`src/rtl/halt_unit_pkg.sv`:
```
// halt_unit shared types and widths.
// Optional stats ports: HALT_UNIT_STATS_EN.
package jpeb_pkg;

  localparam int REG_IDX_W = 3;
  localparam int XLEN      = 16;
  localparam int TMR_W     = 16;

  typedef enum logic [1:0] {
    RUN    = 2'd0,
    DRAIN  = 2'd1,
    HALTED = 2'd2
  } halt_state_t;

endpackage

```
`src/rtl/halt_unit_if.sv`:
```
// Writeback/memory-side bundle for halt_unit.
// Stats signals exist only with HALT_UNIT_STATS_EN.
interface halt_unit_if;
  import jpeb_pkg::*;

  logic                 wb_valid;
  logic                 wb_is_halt;
  logic                 wb_we;
  logic [REG_IDX_W-1:0] wb_rd;
  logic [XLEN-1:0]      wb_data;
  logic                 mem_busy;
  logic                 halt_pending;
  logic                 isHalt;
  logic [XLEN-1:0]      ret_val;
  logic                 drain_timeout;
`ifdef HALT_UNIT_STATS_EN
  logic [31:0]          retired_count;
  logic [31:0]          cycle_count;

  modport master (
    output wb_valid, wb_is_halt, wb_we,
    output wb_rd, wb_data, mem_busy,
    input  halt_pending, isHalt,
    input  ret_val, drain_timeout,
    input  retired_count, cycle_count
  );

  modport slave (
    input  wb_valid, wb_is_halt, wb_we,
    input  wb_rd, wb_data, mem_busy,
    output halt_pending, isHalt,
    output ret_val, drain_timeout,
    output retired_count, cycle_count
  );
`else
  modport master (
    output wb_valid, wb_is_halt, wb_we,
    output wb_rd, wb_data, mem_busy,
    input  halt_pending, isHalt,
    input  ret_val, drain_timeout
  );

  modport slave (
    input  wb_valid, wb_is_halt, wb_we,
    input  wb_rd, wb_data, mem_busy,
    output halt_pending, isHalt,
    output ret_val, drain_timeout
  );
`endif

endinterface

```
`src/rtl/halt_unit_drain_timer.sv`:
```
// Loadable down-counter bounding the DRAIN wait.
// Optional stats ports (HALT_UNIT_STATS_EN) live in the top.
module drain_timer
  import jpeb_pkg::*;
(
  input  logic             clk,
  input  logic             rst,
  input  logic             i_load,
  input  logic [TMR_W-1:0] i_load_val,
  input  logic             i_en,
  output logic             o_expired
);

  logic [TMR_W-1:0] r_cnt;

  // Load on entry, then count down and park at zero.
  always_ff @(posedge clk or posedge rst) begin
    if (rst)
      r_cnt <= '0;
    else if (i_load)
      r_cnt <= i_load_val;
    else if (i_en && r_cnt != '0)
      r_cnt <= r_cnt - 1'b1;
  end

  assign o_expired = (r_cnt == '0);

endmodule

```
`src/rtl/halt_unit.sv`:
```
// Retire-side halt controller: shadow ret reg, drain, halt.
// Optional retire/cycle counters: HALT_UNIT_STATS_EN.
module halt_unit
  import jpeb_pkg::*;
#(
  parameter int RET_REG       = 1,
  parameter int DRAIN_TIMEOUT = 1024
) (
  input logic        clk,
  input logic        rst,
  halt_unit_if.slave bus
);

  localparam logic [REG_IDX_W-1:0] RET_IDX = REG_IDX_W'(RET_REG);
  localparam logic [TMR_W-1:0]     TMO     = TMR_W'(DRAIN_TIMEOUT);
  localparam bit                   RET_R0  = (RET_REG == 0);

  halt_state_t     r_state;
  halt_state_t     w_next;
  logic            r_pending;
  logic            r_halt;
  logic            r_to;
  logic [XLEN-1:0] r_ret;
  logic            w_halt_in;
  logic            w_hit;
  logic            w_load;
  logic            w_set_to;
  logic            w_expired;

  assign w_halt_in = bus.wb_valid && bus.wb_is_halt;
  assign w_hit     = bus.wb_valid && bus.wb_we &&
                     (bus.wb_rd == RET_IDX) && !RET_R0;

  drain_timer u_tmr (
    .clk        (clk),
    .rst        (rst),
    .i_load     (w_load),
    .i_load_val (TMO),
    .i_en       (r_state == DRAIN),
    .o_expired  (w_expired)
  );

  // Next-state: clean drain has priority over timeout.
  always_comb begin
    w_next   = r_state;
    w_load   = 1'b0;
    w_set_to = 1'b0;
    unique case (r_state)
      RUN: begin
        if (w_halt_in) begin
          w_next = DRAIN;
          w_load = 1'b1;
        end
      end
      DRAIN: begin
        if (!bus.mem_busy) begin
          w_next = HALTED;
        end else if (w_expired) begin
          w_next   = HALTED;
          w_set_to = 1'b1;
        end
      end
      HALTED:  w_next = HALTED;
      default: w_next = RUN;
    endcase
  end

  // State register.
  always_ff @(posedge clk or posedge rst) begin
    if (rst)
      r_state <= RUN;
    else
      r_state <= w_next;
  end

  // Registered status flags; sticky until reset.
  always_ff @(posedge clk or posedge rst) begin
    if (rst) begin
      r_pending <= 1'b0;
      r_halt    <= 1'b0;
      r_to      <= 1'b0;
    end else begin
      if (w_next != RUN)    r_pending <= 1'b1;
      if (w_next == HALTED) r_halt    <= 1'b1;
      if (w_set_to)         r_to      <= 1'b1;
    end
  end

  // Shadow return register, live only in RUN.
  always_ff @(posedge clk or posedge rst) begin
    if (rst)
      r_ret <= '0;
    else if (r_state == RUN && w_hit)
      r_ret <= bus.wb_data;
  end

  assign bus.halt_pending  = r_pending;
  assign bus.isHalt        = r_halt;
  assign bus.ret_val       = r_ret;
  assign bus.drain_timeout = r_to;

`ifdef HALT_UNIT_STATS_EN
  logic [31:0] r_retired;
  logic [31:0] r_cycles;

  // Retire/cycle counters, frozen once halted.
  always_ff @(posedge clk or posedge rst) begin
    if (rst) begin
      r_retired <= '0;
      r_cycles  <= '0;
    end else if (r_state != HALTED) begin
      r_cycles <= r_cycles + 32'd1;
      if (r_state == RUN && bus.wb_valid)
        r_retired <= r_retired + 32'd1;
    end
  end

  assign bus.retired_count = r_retired;
  assign bus.cycle_count   = r_cycles;
`endif

endmodule

```
`src/flat_wrapper.sv`:
```
// flat-port wrapper written by rule: the top's interface ports become plain ports
module halt_unit_flat import jpeb_pkg::*;
#(
  parameter int RET_REG       = 1,
  parameter int DRAIN_TIMEOUT = 1024
)
  (clk, rst, bus_wb_valid, bus_wb_is_halt, bus_wb_we, bus_wb_rd, bus_wb_data, bus_mem_busy, bus_halt_pending, bus_isHalt, bus_ret_val, bus_drain_timeout);
  halt_unit_if bus_i ();
  input logic clk;
  input logic rst;
  input wire logic [$bits(bus_i.wb_valid)-1:0] bus_wb_valid;
  input wire logic [$bits(bus_i.wb_is_halt)-1:0] bus_wb_is_halt;
  input wire logic [$bits(bus_i.wb_we)-1:0] bus_wb_we;
  input wire logic [$bits(bus_i.wb_rd)-1:0] bus_wb_rd;
  input wire logic [$bits(bus_i.wb_data)-1:0] bus_wb_data;
  input wire logic [$bits(bus_i.mem_busy)-1:0] bus_mem_busy;
  output wire logic [$bits(bus_i.halt_pending)-1:0] bus_halt_pending;
  output wire logic [$bits(bus_i.isHalt)-1:0] bus_isHalt;
  output wire logic [$bits(bus_i.ret_val)-1:0] bus_ret_val;
  output wire logic [$bits(bus_i.drain_timeout)-1:0] bus_drain_timeout;
  assign bus_i.wb_valid = bus_wb_valid;
  assign bus_i.wb_is_halt = bus_wb_is_halt;
  assign bus_i.wb_we = bus_wb_we;
  assign bus_i.wb_rd = bus_wb_rd;
  assign bus_i.wb_data = bus_wb_data;
  assign bus_i.mem_busy = bus_mem_busy;
  assign bus_halt_pending = bus_i.halt_pending;
  assign bus_isHalt = bus_i.isHalt;
  assign bus_ret_val = bus_i.ret_val;
  assign bus_drain_timeout = bus_i.drain_timeout;
  halt_unit #(.RET_REG(RET_REG), .DRAIN_TIMEOUT(DRAIN_TIMEOUT)) u_core (.clk(clk), .rst(rst), .bus(bus_i));
endmodule
```
`config.mk`:
```
export PLATFORM = asap7
export DESIGN_NAME = halt_unit_flat
export DESIGN_NICKNAME = d
export VERILOG_FILES = /design/src/rtl/halt_unit_pkg.sv /design/src/rtl/halt_unit_if.sv /design/src/rtl/halt_unit_drain_timer.sv /design/src/rtl/halt_unit.sv /design/src/flat_wrapper.sv
export SDC_FILE = /design/constraint.sdc
export NUM_CORES = 1
export LEC_CHECK = 0
export ABC_AREA = 1
export BUFFER_PORTS_ARGS = -buffer_cell BUFx2_ASAP7_75t_R
export CAP_MARGIN = 20
export CORE_UTILIZATION = 42
export CORNER = TC
export DETAILED_ROUTE_END_ITERATION = 6
export SETUP_SLACK_MARGIN = 50.0
export SLEW_MARGIN = 20
export SYNTH_ARGS = -nofsm -noshare
export SYNTH_HDL_FRONTEND = slang
export SYNTH_HIERARCHICAL = 1
export SYNTH_MINIMUM_KEEP_SIZE = 0
export SYNTH_SLANG_ARGS = --single-unit
```
`constraint.sdc`:
```
# times in ps, capacitances in fF
create_clock -name clk -period 290 [get_ports clk]
set_input_delay 29 -clock clk [delete_from_list [all_inputs] [get_ports clk]]
set_output_delay 29 -clock clk [all_outputs]
set_load 5 [all_outputs]
```
==> impl_metrics.tcl, run 1 <==
set metrics [dict create \
    synth-seq-area-share_pct 33.5 \
    vdd_drop_max_mv 2.18 \
    viasPerCell 5.51 \
    hp-class "in2reg" \
    hold_path_startpoint "bus_mem_busy" \
    r2r_start "u_core/u_tmr/r_cnt[6]" \
    drive_gt1_share_pct 49.1 \
    ys_types 30 \
    maxCapViolCount 0 \
    ant_nets 0 \
    layout_min_cycle_time_ps 262 \
    cts_sinks 37 \
    cp-startpoint "u_core/u_tmr/r_cnt[6]" \
    critPathMaxFanout 6 \
    cts_buffers 5 \
    grt_pass1_vias 2742 \
    synth_area_um2 41.9 \
    syn_area_per_cell_um2 0.145 \
    worstPathRequired_ps 327 \
    nets 482 \
    clk_latency_ps 55 \
    grt_pass1_wl_um 1240 \
    gp_congestion 0.507 \
    rsz0062_at_grt "true" \
    yosysWarnings 34 \
    drv_slew 0 \
    grt_max_degree 22 \
    multiInputGateArea_um2 24.8 \
    cts_tree "done" \
    finalWirelength_um 780 \
    antenna_cells 0 \
    crit_arrival_ps 299 \
    track_usage_pct 6.53 \
    p_leak_nw 61.0 \
    die_h_um 12.0 \
    die_x_um 12.0 \
    root_buffer "BUFx2" \
    io_buffers 43 \
    drtPass1Iterations 2 \
    endpoint_kind "register" \
    fin_tns_setup_ps 0 \
    num-fill-cells 521 \
    cts.clk_slew.worst_paths_ps 39 \
    fp-row-count 36 \
    status "finished clean" \
    hold_ws_ps 6.60 \
    ys_ff_latch 37 \
    fin_skew_ps 5.02 \
    finalHoldViolations 0 \
    initial_core_util_pct 43.4 \
    drc 0 \
    vias 2922 \
    tightest_slew_ps 183 \
    powerDensity_nw_per_um2 3540 \
    grt.overflow.total 0 \
    die_area_um2 144 \
    setup_violations 0 \
    crit_path_start_kind "register" \
    core_um2 96.6 \
    criticalPathCategory "reg2reg" \
    seqCellArea_um2 14.0 \
    final_common_cell "BUFx2" \
    wire_per_inst_um 1.47 \
    dp_hpwl_um 526 \
    h-tree-depth 2 \
    final_cell_mix "BUFx2 (65), BUFx3 (43), TIEHIx1 (38), DFFASRHQNx1 (37), NAND2x1 (33)" \
    syn_inst 289 \
    area_delta_synth_final_pct 38.6 \
    drt-initial-drc-count 32 \
    relSlewSlack_pct 42.7 \
    fin_crit_sh_pct 90.4 \
    pin_count 44 \
    cts_buffer_depth 2 \
    fmax_mhz 3810 \
]
## path summary, 6_finish.rpt
| check | end | slack, ps | cells past startpoint |
|---|---|---|---|
| setup / recovery | u_core/u_tmr/r_cnt[3] | 28 | 9 |
| hold / removal | u_core/bus.drain_timeout | 7 | 3 |
| setup reg to reg | u_core/u_tmr/r_cnt[3] | 28 | 9 |
| hold reg to reg | u_core/bus.ret_val[15] | 65 | 3 |
| max in group asynchronous | u_core/bus.ret_val[3] | 241 | 2 |
| min in group asynchronous | u_core/u_tmr/r_cnt[8] | 7 | 2 |
## cell usage after synthesis, drive strengths merged
master,count,area [um2]
NAND2,54,5.60
INV,42,2.17
DFFASRHQN,37,14.0
NOR2,30,2.86
OAI21,26,3.03
NAND3,22,4.84
AOI21,19,2.22
AND2,16,1.40
BUF,12,1.85
AO21,7,0.612
XOR2,7,1.12
AOI22,3,0.437
NOR3,3,0.612
OA21,2,0.204
OR2,2,0.175
TIEHI,2,0.0875
AND3,1,0.0875
AND5,1,0.117
AO31,1,0.233
TIELO,1,0.0437
XNOR2,1,0.160
## cell type report
class / instances / area share (%)
Sequential cell: 37 / 24.2
Inverter: 42 / 3.89
Clock buffer: 6 / 0.753
Tie cell: 53 / 3.99
Clock inverter: 2 / 0.301
Tap cell: 72 / 3.62
Multi-Input combinational cell: 195 / 42.8
Timing Repair Buffer: 123 / 20.5
## routing by layer
| metal | vias to the layer above | global-route usage [%] | routed length [um] |
|---|---|---|---|
| M5 | 0 | 2.50 | 40 |
| M1 | 1172 | - | - |
| M2 | 1604 | 14.8 | 303 |
| M7 | - | 0 | 0 |
| M4 | 36 | 1.76 | 41 |
| M6 | 0 | 0 | 0 |
| M3 | 110 | 12.9 | 396 |
## per-stage QoR
stage          cell area [um2]  worst slack, ps  power, mW  util, %  cells
6_report                  58.1             27.9      0.205     60.1    530
5_1_grt                   58.1             20.5      0.213     60.1    530
4_1_cts                   53.9             33.3      0.205     55.8    504
3_5_place_dp              49.8             13.7      0.124     51.5    461
3_3_place_gp              49.8             16.5      0.124     51.5    461
2_1_floorplan             44.5             15.5      0.113        -    339
## state kept, by name, indices dropped and copies added, names as in the netlist
name                      cells
u_core/bus.ret_val           16
u_core/u_tmr/r_cnt           16
u_core/r_state                2
u_core/bus.drain_timeout      1
u_core/bus.halt_pending       1
u_core/bus.isHalt             1
## power breakdown
group / total [mW] / internal, mW / switching [mW]
registers: 0.0935 / 0.0932 / 0.000353
clock network: 0.0809 / 0.0247 / 0.0562
logic: 0.0309 / 0.0102 / 0.0206
## what timing repair did
| item | in CTS | in global routing |
|---|---|---|
| hold buffers | 16 | 0 |
| gates resized for setup | 13 | 28 |
| setup endpoints to repair | 18 | 29 |
| setup buffers | 18 | 25 |
| pin swaps | 11 | 22 |
| cloned | 1 | 1 |
| hold endpoints to repair | 16 | 0 |
## cell families after synthesis
logic type,after synthesis,synth area share [%]
and+or+nand+nor,129,37.5
DFF,37,33.5
other,3,0.313
AOI/OAI and AO/OA,58,16.1
buffers and inverters,54,9.61
xor gates and xnor gates,8,3.06
## worst max-delay path, stage by stage (launching register included)
cell and delay, ps:
DFFASRHQNx1 76, NAND2x1 29, NOR2x2 21, NAND2x2 16, OAI21x1 15, NAND2x2 22
BUFx12f 24, BUFx12f 20, NAND2x2 8, OAI21x1 8
Power figures use the tool's default switching activity.
==> run 2, diff against run 1 <==
Settings changed: CORE_UTILIZATION 42 to 47, PLACE_DENSITY set to 0.7, SYNTH_HIERARCHICAL 1 to unset, SYNTH_MINIMUM_KEEP_SIZE 0 to unset.
Clock period 290 ps to 340 ps, I/O delays scaled along.
==> run 2 against run 1 <==
Net effect: core utilization is 3.0 points higher; wire length decreased by 35%; largest cell class unchanged; highest routed layer unchanged; flip-flop and latch count did not move; die area is 30% lower; design area decreased by 32%.
==> impl_metrics.tcl, run 2 <==
set metrics [dict create \
    wirelength_m2_um 197 \
    fin_crit_sh_pct 82.0 \
    yosysWarnings 1 \
    cts_buffers 5 \
    synth_area_um2 30.5 \
    setup_violations 0 \
    clk_latency_ps 54 \
    drc 0 \
    finalHoldViolations 0 \
    hold_ws_ps 7.73 \
    area_delta_synth_final_pct 29.7 \
    final_common_cell "BUFx2" \
    cts_buffer_depth 2 \
    fp-row-count 29 \
    dp_hpwl_um 372 \
    cp-startpoint "u_core.u_tmr.r_cnt[1]" \
    cp_num_cells 7 \
    antenna_cells 0 \
    ys_types 27 \
    worstPathRequired_ps 374 \
    final_cell_area_um2 39.5 \
    synth-seq-area-share_pct 46.0 \
    fmax_mhz 3590 \
    pin_count 44 \
    r2r_cells 7 \
    ys_ff_latch 37 \
    fin_tns_setup_ps 0 \
    status "finished clean" \
    vias 2144 \
    ys.flop_type "DFFASRHQNx1" \
    crit_arrival_ps 313 \
    final_cell_mix "BUFx2 (64), INVx1 (38), NAND2x1 (38), DFFASRHQNx1 (37), TIEHIx1 (37)" \
    whs_path_depth 4 \
    grt_max_degree 38 \
    viasPerCell 5.55 \
    critPathMaxFanout 7 \
    criticalPathCategory "reg2reg" \
    routed-wl-m4_um 55 \
    rsz0062_at_grt "true" \
    path_buf_inv 0 \
    drive_gt1_share_pct 37.8 \
    die_h_um 10.1 \
    synthTopCellsByCount "INVx1 (38), NAND2x1 (38), DFFASRHQNx1 (37)" \
    tightest_slew_ps 112 \
    syn_area_per_cell_um2 0.140 \
    grt_pass1_vias 2066 \
    relSlewSlack_pct 65.1 \
    finalWirelength_um 510 \
    slowest_delay_ps 79 \
    hold_path_startpoint "bus_mem_busy" \
    yosys.area.top_type "DFFASRHQNx1" \
    gp_congestion 0.527 \
    r2r_start "u_core.u_tmr.r_cnt[1]" \
    crit_path_start_kind "register" \
    ant_nets 0 \
    die_area_um2 101 \
    core_um2 62.6 \
    grt.overflow.total 0 \
    io_buffers 43 \
    drt-initial-drc-count 6 \
    cts_sinks 37 \
    place_area_um2 36.8 \
    ys_top_cells_by_area "DFFASRHQNx1 (46%), NAND2x1 (11%), OA21x2 (7.0%), NOR2x1 (5.7%), INVx1 (5.5%)" \
    nets 352 \
    cts_tree "done" \
    hp-class "in2reg" \
    syn_inst 217 \
    root_buffer "BUFx2" \
    track_usage_pct 6.76 \
    layout_min_cycle_time_ps 279 \
    crit_chain "NAND2x2 > NOR2x2 > NAND2x1 > OAI21x1 > NAND2x1 > NAND2x1 > AOI21x1" \
    grt_pass1_wl_um 888 \
    die_x_um 10.1 \
    crit_slowest_cell "DFFASRHQNx1" \
    synth_top_cell_area_share_pct 46.0 \
    cts.clk_slew.worst_paths_ps 38 \
    initial_core_util_pct 48.7 \
    fin_skew_ps 5.94 \
    wire_per_inst_um 1.32 \
    vdd_drop_max_mv 3.26 \
    powerDensity_nw_per_um2 17200 \
    maxCapViolCount 0 \
    route.m3.wl_um 233 \
    p_leak_nw 28.2 \
    p_total_uw 682 \
    drv_slew 0 \
    crit_path_frequent_cell "NAND2x1" \
    endpoint_kind "register" \
    drtPass1Iterations 2 \
    h-tree-depth 2 \
    cpLargestDelayFamily "simple AND/OR/NAND/NOR gates" \
    synthArstFlopShare_pct 100 \
]
run 2: cell count changes after synthesis, sizes merged, moves of 2 or more:
cell   previous run  this run
AND2             16         6
AOI21            19         7
AOI22             3         0
BUF              12         4
INV              42        40
NAND2            54        45
NAND3            22         5
NOR2             30        25
OA21              2        21
OAI21            26         6
OR2               2         0
OR3               0         3
XNOR2             1         3
XOR2              7         2
run 2: cell type report:
class	instances	area [um2]
multi-input cells	135	14.3
clock inverters	2	0.146
inverters	40	1.79
tie cells	37	1.62
fillers	357	23.1
clock buffers	6	0.569
repair buffers	71	5.38
flip-flops and latches	37	14.0
well taps	58	1.69
run 2: worst paths after layout:
path | end | slack (ps)
max | u_core.u_tmr.r_cnt[14] | 61
min | u_core.bus.drain_timeout | 8
min in group asynchronous | u_core.bus.ret_val[0] | 12
max reg2reg | u_core.u_tmr.r_cnt[14] | 61
max in group asynchronous | u_core.bus.ret_val[6] | 295
min reg2reg | u_core.bus.drain_timeout | 53
run 2: per-layer routing:
layer,track usage (%),vias to the layer above,part of all wire (%)
M4,3.39,27,11
M2,15.2,1155,39
M7,0,-,0
M6,0,0,0
M5,2.51,0,4.5
M3,12.3,118,46
M1,-,844,-
run 2: worst register-to-register path: cells and delay by family (launching register included):
kind | cells | stage delay, ps
AOI/OAI and AO/OA | 2 | 45
DFF | 1 | 79
and+or+nand+nor | 5 | 136
run 2: repair_timing:
action                                 CTS  global route
gates cloned                             0             0
pin swaps                                1             0
endpoints found under the hold margin   16             0
setup buffers                            3             6
gates resized for setup                  0             2
setup endpoints to repair                1             4
hold buffers                            16             0
run 2: logic make-up after synthesis:
logic type / count (synthesis) / synth area share, %
flops: 37 / 46.0
other cells: 1 / 0.143
xor+xnor: 5 / 2.68
simple gates: 88 / 29.5
compound gates: 42 / 14.8
buf+inv: 44 / 6.93
run 2: through the flow:
step / utilization [%] / worst slack (ps) / instances
2_1_floorplan: - / 62.8 / 253
4_1_cts: 62.3 / 59.5 / 380
6_report: 63.2 / 61.1 / 386
5_1_grt: 63.2 / 49.6 / 386
3_3_place_gp: 58.9 / 51.6 / 353
3_5_place_dp: 58.9 / 48.7 / 353
run 2: report_power, final:
part / internal (mW) / total, mW / leakage [nW] / switching, mW
combinational: 0.165 / 0.369 / 20.8 / 0.204
sequential: 0.186 / 0.238 / 6.56 / 0.0515
clock: 0.0297 / 0.0747 / 0.801 / 0.0450
total: 0.381 / 0.682 / 28.2 / 0.300
